<file path="src/rtl/mem_port_arbiter.sv">
// Shares the single main-memory line port between the I-cache and D-cache.
// Fixed D priority with an I-starvation guard; MEM_PORT_ARBITER_TIMEOUT_EN enables a sticky BUSY timeout.
module mem_port_arbiter #(
  parameter int ADDR_W       = 28,
  parameter int DATA_W       = 128,
  parameter int MAX_D_STREAK = 4,
  parameter int TIMEOUT      = 255
) (
  input  logic              clk,
  input  logic              rst_n,
  input  logic              i_req,
  input  logic [ADDR_W-1:0] i_addr,
  output logic [DATA_W-1:0] i_rdata,
  output logic              i_ready,
  input  logic              d_req,
  input  logic              d_wen,
  input  logic [ADDR_W-1:0] d_addr,
  input  logic [DATA_W-1:0] d_wdata,
  output logic [DATA_W-1:0] d_rdata,
  output logic              d_ready,
  output logic              mem_read,
  output logic              mem_write,
  output logic [ADDR_W-1:0] mem_addr,
  output logic [DATA_W-1:0] mem_wdata,
  input  logic [DATA_W-1:0] mem_rdata,
  input  logic              mem_ready,
  output logic              err
);

  // Handshake: a cache holds req (with stable address/data) until it sees its
  // one-cycle ready pulse and drops req by the edge ending that cycle. On the
  // memory side the strobe stays high with stable address/data until mem_ready
  // is sampled high; mem_rdata is valid in that same cycle.

  localparam int STREAK_W = $clog2(MAX_D_STREAK + 1);

  typedef enum logic [2:0] {
    IDLE   = 3'd0,
    BUSY_I = 3'd1,
    BUSY_D = 3'd2,
    DONE_I = 3'd3,
    DONE_D = 3'd4
  } state_e;

  state_e              state_q,   state_d;
  logic [STREAK_W-1:0] streak_q,  streak_d;
  logic [ADDR_W-1:0]   addr_q,    addr_d;
  logic [DATA_W-1:0]   wdata_q,   wdata_d;
  logic                wen_q,     wen_d;
  logic [DATA_W-1:0]   i_rdata_q, i_rdata_d;
  logic [DATA_W-1:0]   d_rdata_q, d_rdata_d;
  logic                err_q,     err_d;
  logic                d_wins;

`ifdef MEM_PORT_ARBITER_TIMEOUT_EN
  logic [7:0] tmo_cnt_q, tmo_cnt_d;
`else
  logic tmo_unused;
  assign tmo_unused = ^(8'(TIMEOUT));
`endif

  // D wins unless I is also waiting and D has used up its streak allowance.
  assign d_wins = d_req && (!i_req || (streak_q < STREAK_W'(MAX_D_STREAK)));

  always_comb begin
    state_d   = state_q;
    streak_d  = streak_q;
    addr_d    = addr_q;
    wdata_d   = wdata_q;
    wen_d     = wen_q;
    i_rdata_d = i_rdata_q;
    d_rdata_d = d_rdata_q;
    err_d     = err_q;
`ifdef MEM_PORT_ARBITER_TIMEOUT_EN
    tmo_cnt_d = tmo_cnt_q;
`endif
    case (state_q)
      IDLE: begin
        if (d_wins) begin
          state_d  = BUSY_D;
          addr_d   = d_addr;
          wdata_d  = d_wdata;
          wen_d    = d_wen;
          streak_d = i_req ? (streak_q + 1'b1) : '0;
        end else if (i_req) begin
          state_d  = BUSY_I;
          addr_d   = i_addr;
          wen_d    = 1'b0;
          streak_d = '0;
        end
      end
      BUSY_I: begin
        if (mem_ready) begin
          state_d   = DONE_I;
          i_rdata_d = mem_rdata;
`ifdef MEM_PORT_ARBITER_TIMEOUT_EN
          tmo_cnt_d = '0;
        end else begin
          tmo_cnt_d = tmo_cnt_q + 8'd1;
          if (tmo_cnt_d == 8'(TIMEOUT)) begin
            state_d   = DONE_I;
            i_rdata_d = '0;
            err_d     = 1'b1;
            tmo_cnt_d = '0;
          end
`endif
        end
      end
      BUSY_D: begin
        if (mem_ready) begin
          state_d = DONE_D;
          if (!wen_q) d_rdata_d = mem_rdata;
`ifdef MEM_PORT_ARBITER_TIMEOUT_EN
          tmo_cnt_d = '0;
        end else begin
          tmo_cnt_d = tmo_cnt_q + 8'd1;
          if (tmo_cnt_d == 8'(TIMEOUT)) begin
            state_d = DONE_D;
            if (!wen_q) d_rdata_d = '0;
            err_d     = 1'b1;
            tmo_cnt_d = '0;
          end
`endif
        end
      end
      DONE_I, DONE_D: state_d = IDLE;
      default:        state_d = IDLE;
    endcase
  end

  always_ff @(posedge clk or negedge rst_n) begin
    if (!rst_n) begin
      state_q   <= IDLE;
      streak_q  <= '0;
      addr_q    <= '0;
      wdata_q   <= '0;
      wen_q     <= 1'b0;
      i_rdata_q <= '0;
      d_rdata_q <= '0;
      err_q     <= 1'b0;
    end else begin
      state_q   <= state_d;
      streak_q  <= streak_d;
      addr_q    <= addr_d;
      wdata_q   <= wdata_d;
      wen_q     <= wen_d;
      i_rdata_q <= i_rdata_d;
      d_rdata_q <= d_rdata_d;
      err_q     <= err_d;
    end
  end

`ifdef MEM_PORT_ARBITER_TIMEOUT_EN
  always_ff @(posedge clk or negedge rst_n) begin
    if (!rst_n) tmo_cnt_q <= '0;
    else        tmo_cnt_q <= tmo_cnt_d;
  end
`endif

  // Strobes decode straight from the state flop so an async reset drops them at once.
  assign mem_read  = (state_q == BUSY_I) || ((state_q == BUSY_D) && !wen_q);
  assign mem_write = (state_q == BUSY_D) && wen_q;
  assign mem_addr  = addr_q;
  assign mem_wdata = wdata_q;
  assign i_ready   = (state_q == DONE_I);
  assign d_ready   = (state_q == DONE_D);
  assign i_rdata   = i_rdata_q;
  assign d_rdata   = d_rdata_q;
  assign err       = err_q;

endmodule
</file>
<file path="config.mk">
export PLATFORM = asap7
export DESIGN_NAME = mem_port_arbiter
export DESIGN_NICKNAME = d
export VERILOG_FILES = /design/src/rtl/mem_port_arbiter.sv
export SDC_FILE = /design/constraint.sdc
export NUM_CORES = 1
export LEC_CHECK = 0
export BUFFER_PORTS_ARGS = -buffer_cell BUFx2_ASAP7_75t_R
export CAP_MARGIN = 5
export CORE_AREA = 1 1 28.6 20.6
export CORNER = TC
export DETAILED_ROUTE_END_ITERATION = 10
export DIE_AREA = 0 0 29.6 21.6
export HOLD_SLACK_MARGIN = 5.0
export PLACE_DENSITY = 0.82
export SYNTH_ARGS = -nofsm -noshare
export SYNTH_HDL_FRONTEND = slang
export SYNTH_SLANG_ARGS = --single-unit
</file>
<file path="constraint.sdc">
# times in ps, capacitances in fF
create_clock -name clk -period 360 [get_ports clk]
set_clock_uncertainty 15 [all_clocks]
set_input_delay 36 -clock clk [delete_from_list [all_inputs] [get_ports clk]]
set_output_delay 36 -clock clk [all_outputs]
set_load 0.5 [all_outputs]
</file>
==> flow_summary.toml, run 1 <==
[logic_synthesis]
synthesis_warning_total = 1
ys_types = 28
synth_adder_area_share = 0
synth_compound_area_frac = 0.165
synth-seq-cells = 419
synth_cells = 1874
post_synth_and_or_nand_nor_area_fraction = 0.138
synth.yosys.seq_area_share = 0.578
synth_xor_xnor_area_share = 0
synth.avg_cell_area_um2 = 0.147
post_syn_area_um2 = 275
synth_comb_area_leader = "compound AO/OA/AOI/OAI gates"

[clock_network]
number_of_h_tree_levels = 1
cts_num_sinks = 419
cts.hold.buffers_added = 634
clock_latency_ps = 94
cts_tree = "built"
cts.path.max_buffers = 3
clk_pin_slew_ps = 25
clockRootBuffer = "BUFx8_ASAP7_75t_R"
postcts_setup_bufs = 0
numCtsBuffers = 22

[finish]
area_taken_by_multi_input_logic_gates_um2 = 83.1
ff_latch_area_um2 = 159
area.growth.synth_to_final_pct = 58.4
nNetsFinal = 4424
layoutNonFillerInstCount = 4300
final_antenna_diode_count = 0
finalInstanceArea_um2 = 435
drive_above_1_share = 0.518
fillCellCount = 1449

[worst_setup_path]
critPathArrivalTime_ps = 450
r2r_start = "state_q[0]"
regToRegSetupSlack_ps = -32
worst-setup-path-type = "flip-flop to flip-flop"
crit_path_max_fanout = 123
crit_required_ps = 418
startpoint_type = "flip-flop"
critPathCapture = "mem_wdata[94]"
r2r_end = "mem_wdata[94]"
critical_path_source = "state_q[0]"
worst_setup_path_end_kind = "flip-flop"
reg2reg_depth = 5

[global_routing]
grt_first_pass_wirelength_mm = 13.6
grt_pass1_vias = 24477
maximum_number_of_pins_on_one_net_before_global_route_repair = 124
grt_remaining_overflow = 0
gr-usage-all-layers = 0.169

[flow_run]
max_cap_violations = 0

[route]
drt-initial-drc-count = 940
wl_per_cell_um = 2.65
top_layer_used = "M7"
detail_route.wirelength_mm = 11.4
m3_length_mm = 5.78
wirelength_m2_mm = 2.57
antenna_violating_nets_post_route = 0
via_count = 30199
drt_first_pass_iters = 4
route.detailed.vias_per_inst = 7.02
route.m4.wl_mm = 2.11
drc = 0

[run_status]
run_status = "finished, violations left"
violated_checks = "setup timing"

[sta]
fin_ws_ps = -32.0
maxSlewHeadroom = 0.115
period_minus_slack_ps = 392
clock.fmax_mhz = 2550
timing.final.crit_share = 1.09
setup_viol = 82
finalHoldViolCount = 0
slew_viol_final = 0
max_slew.worst_pin.slew_ps = 283

[pwr]
p_leak_nw = 305
power.ir.vdd_worst_mv = 8.95
power.density_cell_area_nw_per_um2 = 17700

[placement]
place_congestion = 0.614
dp.cells = 3127
post_dp_cell_area_um2 = 343
placement.io_buffers = 733
placed_wire_length_estimate_mm = 5.67

[floorplan]
floorplan.initialDensity = 0.513
design.core.area_um2 = 535
rows = 72
dieArea_um2 = 639
io_pins = 735
overall_die_width_um = 29.6
vert_die_dim_um = 21.6

[min_path]
worstHoldPathType = "input pin to flip-flop"
[flip-flops by register name (all words and copies together) (netlist names)]
signal / count
state_q: 3
streak_q: 3
mem_wdata: 128
i_rdata: 128
wen_q: 1
mem_addr: 28
d_rdata: 128
[critical path, stage by stage (launching register included)]
cell                     delay, ps
DFFASRHQNx1_ASAP7_75t_R         88
AND3x1_ASAP7_75t_R              60
BUFx24_ASAP7_75t_R              42
AND3x1_ASAP7_75t_R              49
BUFx2_ASAP7_75t_R               23
AO21x1_ASAP7_75t_R              16
[power breakdown]
part	leakage (nW)	internal, mW	switching [mW]
Clock	13.3	0.480	0.497
Sequential	72.3	2.36	0.517
Combinational	219	2.06	1.78
[layout by cell type, fill, tap and decap left out, types with 3 or more instances in the layout]
cell	n
BUFx6f_ASAP7_75t_R	14
BUFx3_ASAP7_75t_R	22
DFFASRHQNx1_ASAP7_75t_R	419
INVx1_ASAP7_75t_R	420
NAND2x1_ASAP7_75t_R	29
OA21x2_ASAP7_75t_R	30
OA211x2_ASAP7_75t_R	29
AND4x1_ASAP7_75t_R	3
AND3x1_ASAP7_75t_R	135
BUFx10_ASAP7_75t_R	7
BUFx8_ASAP7_75t_R	7
INVx3_ASAP7_75t_R	3
TIEHIx1_ASAP7_75t_R	419
AO21x1_ASAP7_75t_R	299
BUFx2_ASAP7_75t_R	1869
NOR2x1_ASAP7_75t_R	256
AO21x2_ASAP7_75t_R	118
BUFx16f_ASAP7_75t_R	20
[worst min-delay path by stage]
stage           startpoint       endpoint  slack (ps)  cells after the start
6_report       d_wdata[22]  mem_wdata[22]           4                      6
4_1_cts          mem_ready     state_q[2]         -49                      2
5_1_grt        d_wdata[23]  mem_wdata[23]           3                      6
3_3_place_gp         rst_n    d_rdata[92]          39                      1
2_1_floorplan        rst_n     d_rdata[0]        -0.2                      0
3_5_place_dp         rst_n    d_rdata[93]          37                      1
[final cells by class]
type	instances	area share
multi-input combinational	910	0.191
sequential	419	0.365
tap	181	0.0121
clock buffer	30	0.0185
tie	420	0.0422
clock inverter	7	0.00255
timing repair buffer	1911	0.326
inverter	422	0.0425
[layer usage]
metal  global-route usage  vias to the layer above
M1                      -                     9791
M2                  0.327                    15189
M3                  0.358                     4362
M4                 0.0798                      847
M5                 0.0653                        8
M6                      0                        2
M7                      0                        -
[stage by stage]
stage	hold WS (ps)	power (mW)	utilization	setup WS [ps]	setup TNS, ps
floorplan	-0.163	4.82	-	99.1	0
global placement	38.9	5.80	0.641	58.9	0
detailed placement	37.0	5.86	0.641	52.4	0
CTS	-48.8	7.17	0.745	21.7	0
global route	2.80	7.82	0.813	-20.2	-85.8
finish	4.04	7.69	0.813	-32.0	-1273
[cells by family (layout without fill, tap and decap cells)]
group / after synthesis / after routing
buffers and inverters: 543 / 2370
AOI/OAI and AO/OA: 481 / 481
DFF: 419 / 419
and+or+nand+nor: 429 / 429
other: 2 / 420
[cell usage after synthesis (all sizes together)]
| master | n | share of area |
|---|---|---|
| AOI21 | 2 | 0.00085 |
| DFFASRHQN | 419 | 0.58 |
| AO21 | 417 | 0.14 |
| AND5 | 1 | 0.0011 |
| AO22 | 1 | 0.00053 |
| OA21 | 30 | 0.011 |
| OR3 | 2 | 0.00064 |
| NOR2 | 256 | 0.081 |
| BUF | 121 | 0.052 |
| OAI21 | 1 | 0.00042 |
| AO32 | 1 | 0.00042 |
| OA211 | 29 | 0.012 |
| NAND2 | 30 | 0.0098 |
| TIELO | 1 | 0.00016 |
| AND2 | 2 | 0.00064 |
| INV | 422 | 0.067 |
| AND3 | 135 | 0.043 |
| TIEHI | 1 | 0.00016 |
| AND4 | 3 | 0.0011 |
Note: power is estimated with default switching activity, not from simulation.
==> run 2: changes to the inputs <==
==> constraint.sdc (replaced) <==
# times in ps, capacitances in fF
create_clock -name clk -period 390 [get_ports clk]
set_clock_uncertainty 15 [all_clocks]
set_input_delay 39 -clock clk [delete_from_list [all_inputs] [get_ports clk]]
set_output_delay 39 -clock clk [all_outputs]
set_load 0.5 [all_outputs]
==> flow_summary.toml, run 2 (same netlist as run 1, synthesis figures left out) <==
[run_status]
run_status = "completed"

[clock_network]
number_of_h_tree_levels = 1
cts_tree = "built"
cts.path.max_buffers = 3
clock_latency_ps = 93
clockRootBuffer = "BUFx8_ASAP7_75t_R"
cts_num_sinks = 419
numCtsBuffers = 21
clk_pin_slew_ps = 20

[sta]
slew_viol_final = 0
period_minus_slack_ps = 377
finalHoldViolCount = 0
final.setup.tns_ps = 0
setup_viol = 0
timing.final.crit_share = 0.966
rsz0062_at_grt = "false"
clock.fmax_mhz = 2650
hold-worst-slack_ps = 6.46
max_slew.worst_pin.slew_ps = 194
maxSlewHeadroom = 0.393

[worst_setup_path]
critical-path-slowest-cell = "DFFASRHQNx1_ASAP7_75t_R"
r2r_start = "state_q[0]"
crit_path_max_fanout = 39
r2r_end = "mem_wdata[105]"
worst_setup_path_end_kind = "flip-flop"
critPathArrivalTime_ps = 434
regToRegSetupSlack_ps = 13
crit_required_ps = 448
reg2reg_depth = 7
worst-setup-path-type = "flip-flop to flip-flop"
worst_path_largest_cell_delay_ps = 89
startpoint_type = "flip-flop"
path_cells = "AND3x1, BUFx3, BUFx6f, AND3x1, BUFx2, AO21x1, BUFx2"

[pwr]
p_leak_nw = 302
power.density_cell_area_nw_per_um2 = 16400
power.ir.vdd_worst_mv = 5.31

[global_routing]
maximum_number_of_pins_on_one_net_before_global_route_repair = 77
grt_remaining_overflow = 0
grt_first_pass_wirelength_mm = 13.6
grt_pass1_vias = 24309
gr-usage-all-layers = 0.169

[finish]
area.growth.synth_to_final_pct = 56.8
drive_above_1_share = 0.514
layoutNonFillerInstCount = 4266
nNetsFinal = 4388
final_antenna_diode_count = 0
final_util = 0.805
fillCellCount = 1484
mostFrequentLayoutCell = "BUFx2_ASAP7_75t_R"
layout.cells.most_common_list = "BUFx2_ASAP7_75t_R, INVx1_ASAP7_75t_R, DFFASRHQNx1_ASAP7_75t_R, TIEHIx1_ASAP7_75t_R, AO21x1_ASAP7_75t_R"

[floorplan]
overall_die_width_um = 29.6
design.core.area_um2 = 535
floorplan.initialDensity = 0.513
dieArea_um2 = 639
rows = 72
vert_die_dim_um = 21.6
io_pins = 735

[placement]
placed_wire_length_estimate_mm = 5.61
placement.io_buffers = 733
place_congestion = 0.615
dp.cells = 3128

[route]
antenna_violating_nets_post_route = 0
route.detailed.vias_per_inst = 7.02
detail_route.wirelength_mm = 11.2
wl_per_cell_um = 2.63
drt-initial-drc-count = 1024
drt_first_pass_iters = 4
drc = 0
via_count = 29941

[min_path]
worstHoldPathType = "input pin to flip-flop"
hp-start = "mem_rdata[38]"
hold_path_end = "i_rdata[38]"
hold-path-cell-count = 5

[flow_run]
max_cap_violations = 0
run 2: layer usage:
| layer | GRT usage | wire, um |
|---|---|---|
| M5 | 0.0568 | 811 |
| M4 | 0.0766 | 2120 |
| M7 | 0 | 7 |
| M2 | 0.340 | 2530 |
| M3 | 0.359 | 5740 |
| M6 | 0 | 6 |
run 2: power breakdown:
part           total [mW]  switching (mW)  internal, mW
combinational        3.53            1.64          1.90
clock               0.874           0.459         0.415
sequential           2.65           0.473          2.17
run 2: area by class of cell:
type | count | area, um2 | area share
Clock buffer | 31 | 7.63 | 0.0177
Clock inverter | 7 | 0.685 | 0.00159
Inverter | 422 | 18.5 | 0.0429
Multi-Input combinational cell | 910 | 83.1 | 0.193
Sequential cell | 419 | 159 | 0.369
Tap cell | 181 | 5.28 | 0.0122
Tie cell | 420 | 18.4 | 0.0426
Timing Repair Buffer | 1876 | 139 | 0.322
run 2: worst max path at each step:
stage	cells past startpoint	slack (ps)	end	from
final	7	13	mem_wdata[105]	state_q[0]
after global routing	7	12	mem_wdata[105]	state_q[0]
after CTS	7	31	mem_wdata[4]	state_q[0]
after detailed placement	5	67	mem_wdata[93]	state_q[2]
after global placement	5	74	mem_wdata[78]	state_q[2]
after floorplan	5	129	d_rdata[10]	state_q[1]
run 2: repair_timing:
| action | in CTS | in global routing |
|---|---|---|
| endpoints found under the setup margin | 0 | 0 |
| hold endpoints to repair | 507 | 161 |
| hold buffers | 634 | 466 |
| setup buffers | 0 | 0 |
run 2: critical path: cells and delay by family, from the launching register on:
kind	cells	cell delay [ps]
compound gates	1	17
buf+inv	4	122
flops	1	89
simple gates	2	103
run 2: metrics by stage:
step	power, mW	setup slack, ps	area, um2
floorplan	4.45	129	293
global placement	5.35	73.6	342
detailed placement	5.39	67.5	342
CTS	6.57	31.2	397
global route	7.18	11.6	431
finish	7.05	13.3	431
==> run 3: changes to the inputs <==
--- a/config.mk
+++ b/config.mk
@@ -7,12 +7,12 @@
 export LEC_CHECK = 0
 export BUFFER_PORTS_ARGS = -buffer_cell BUFx2_ASAP7_75t_R
 export CAP_MARGIN = 5
-export CORE_AREA = 1 1 28.6 20.6
+export CORE_AREA = 1 1 24 24.2
 export CORNER = TC
 export DETAILED_ROUTE_END_ITERATION = 10
-export DIE_AREA = 0 0 29.6 21.6
+export DIE_AREA = 0 0 25 25.2
 export HOLD_SLACK_MARGIN = 5.0
-export PLACE_DENSITY = 0.82
+export PLACE_DENSITY = 0.83
 export SYNTH_ARGS = -nofsm -noshare
 export SYNTH_HDL_FRONTEND = slang
 export SYNTH_SLANG_ARGS = --single-unit
==> constraint.sdc (replaced) <==
# times in ps, capacitances in fF
create_clock -name clk -period 470 [get_ports clk]
set_clock_uncertainty 15 [all_clocks]
set_input_delay 47 -clock clk [delete_from_list [all_inputs] [get_ports clk]]
set_output_delay 47 -clock clk [all_outputs]
set_load 0.5 [all_outputs]
==> flow_summary.toml, run 3 (same netlist as run 1, synthesis figures left out) <==
[min_path]
worstHoldPathType = "input pin to flip-flop"

[sta]
timing.final.crit_share = 0.847
max_slew.worst_pin.slew_ps = 290
period_minus_slack_ps = 398
clock.fmax_mhz = 2510
slew_viol_final = 0
setup_viol = 0
finalHoldViolCount = 0
final.setup.tns_ps = 0
maxSlewHeadroom = 0.0940
rsz0062_at_grt = "false"
hold-worst-slack_ps = 7.49

[worst_setup_path]
crit_required_ps = 525
critPathArrivalTime_ps = 453
startpoint_type = "flip-flop"
worst-setup-path-type = "flip-flop to flip-flop"
crit_path_max_fanout = 131
worst_setup_path_end_kind = "flip-flop"

[placement]
place_congestion = 0.632
dp.cells = 3100
placement.io_buffers = 733
post_dp_cell_area_um2 = 341
placed_wire_length_estimate_mm = 5.61

[global_routing]
grt_pass1_vias = 24148
grt_remaining_overflow = 0
maximum_number_of_pins_on_one_net_before_global_route_repair = 132
gr-usage-all-layers = 0.175
grt_first_pass_wirelength_mm = 14.0

[route]
wl_per_cell_um = 2.64
via_count = 28590
detail_route.wirelength_mm = 10.8
route.detailed.vias_per_inst = 7.00
drt_first_pass_iters = 5
drt-initial-drc-count = 890
drc = 0
antenna_violating_nets_post_route = 0

[pwr]
power.density_cell_area_nw_per_um2 = 13900
p_leak_nw = 290
post-layout-total-power_mw = 5.83
power.ir.vdd_worst_mv = 5.08

[finish]
drive_above_1_share = 0.492
final_antenna_diode_count = 0
mostFrequentLayoutCell = "BUFx2_ASAP7_75t_R"
finalInstanceArea_um2 = 419
layoutNonFillerInstCount = 4085
layout.cells.most_common_list = "BUFx2_ASAP7_75t_R, INVx1_ASAP7_75t_R, DFFASRHQNx1_ASAP7_75t_R, TIEHIx1_ASAP7_75t_R, AO21x1_ASAP7_75t_R"
area.growth.synth_to_final_pct = 52.5
nNetsFinal = 4217

[flow_run]
max_cap_violations = 0

[clock_network]
postcts_setup_bufs = 0
numCtsBuffers = 23
cts.path.max_buffers = 3
clock_latency_ps = 93
cts_num_sinks = 419
clk_pin_slew_ps = 18
number_of_h_tree_levels = 1
cts.hold.buffers_added = 630
clockRootBuffer = "BUFx8_ASAP7_75t_R"
cts_tree = "built"

[floorplan]
floorplan.initialDensity = 0.522
rows = 85
design.core.area_um2 = 527
dieArea_um2 = 630
io_pins = 735
overall_die_width_um = 25
vert_die_dim_um = 25.2

[run_status]
run_status = "completed"
[run 3: cell types whose count changed in the layout (fill, tap and decap cells not counted)]
cell,delta
BUFx10_ASAP7_75t_R,+1
BUFx16f_ASAP7_75t_R,+2
BUFx2_ASAP7_75t_R,-156
BUFx24_ASAP7_75t_R,+1
BUFx3_ASAP7_75t_R,-17
CKINVDCx5p33_ASAP7_75t_R,+1
INVx3_ASAP7_75t_R,+1
INVx4_ASAP7_75t_R,-3
INVx5_ASAP7_75t_R,-2
INVx6_ASAP7_75t_R,+3
INVx8_ASAP7_75t_R,-1
[run 3: path summary, 6_finish.rpt]
kind / startpoint / end / slack [ps] / depth (start not counted)
worst max-delay path: state_q[2] / mem_wdata[90] / 72 / 5
worst min-delay path: d_wdata[97] / mem_wdata[97] / 7 / 5
worst min register to register: mem_wdata[115] / mem_wdata[115] / 55 / 2
min in group asynchronous: rst_n / i_rdata[97] / 18 / 5
worst max register to register: state_q[2] / mem_wdata[90] / 72 / 5
max in group asynchronous: rst_n / mem_wdata[22] / 317 / 5
[run 3: through the flow]
stage / setup slack, ps / util
6_report: 71.8 / 0.796
3_5_place_dp: 106 / 0.647
2_1_floorplan: 209 / -
5_1_grt: 81.4 / 0.796
3_3_place_gp: 113 / 0.647
4_1_cts: 101 / 0.753
[run 3: critical path, stage by stage (launching register included)]
cell and delay, ps:
DFFASRHQNx1_ASAP7_75t_R 86, AND3x1_ASAP7_75t_R 55, BUFx6f_ASAP7_75t_R 56, AND3x1_ASAP7_75t_R 48
BUFx2_ASAP7_75t_R 21, AO21x1_ASAP7_75t_R 17
[run 3: layer usage]
metal	vias up	share of wire	wire length (um)	GRT usage
M1	9380	-	-	-
M7	-	0	0	0.000176
M3	4474	0.49	5300	0.360
M2	14042	0.22	2420	0.348
M6	0	0.0017	18	0.00101
M4	678	0.22	2410	0.102
M5	16	0.057	619	0.0538
[run 3: power by group]
part	leakage (nW)	internal [mW]	switching, mW
Clock	14.1	0.390	0.376
Sequential	72.3	1.81	0.387
Combinational	204	1.53	1.34
[run 3: cell type report]
cell class | instances | area, um2
inverter | 422 | 18.5
sequential | 419 | 159
clock inverter | 6 | 0.816
tie | 420 | 18.4
multi-input combinational | 910 | 83.1
clock buffer | 35 | 8.68
timing repair buffer | 1703 | 126
tap | 170 | 4.96
fill | 1387 | 107
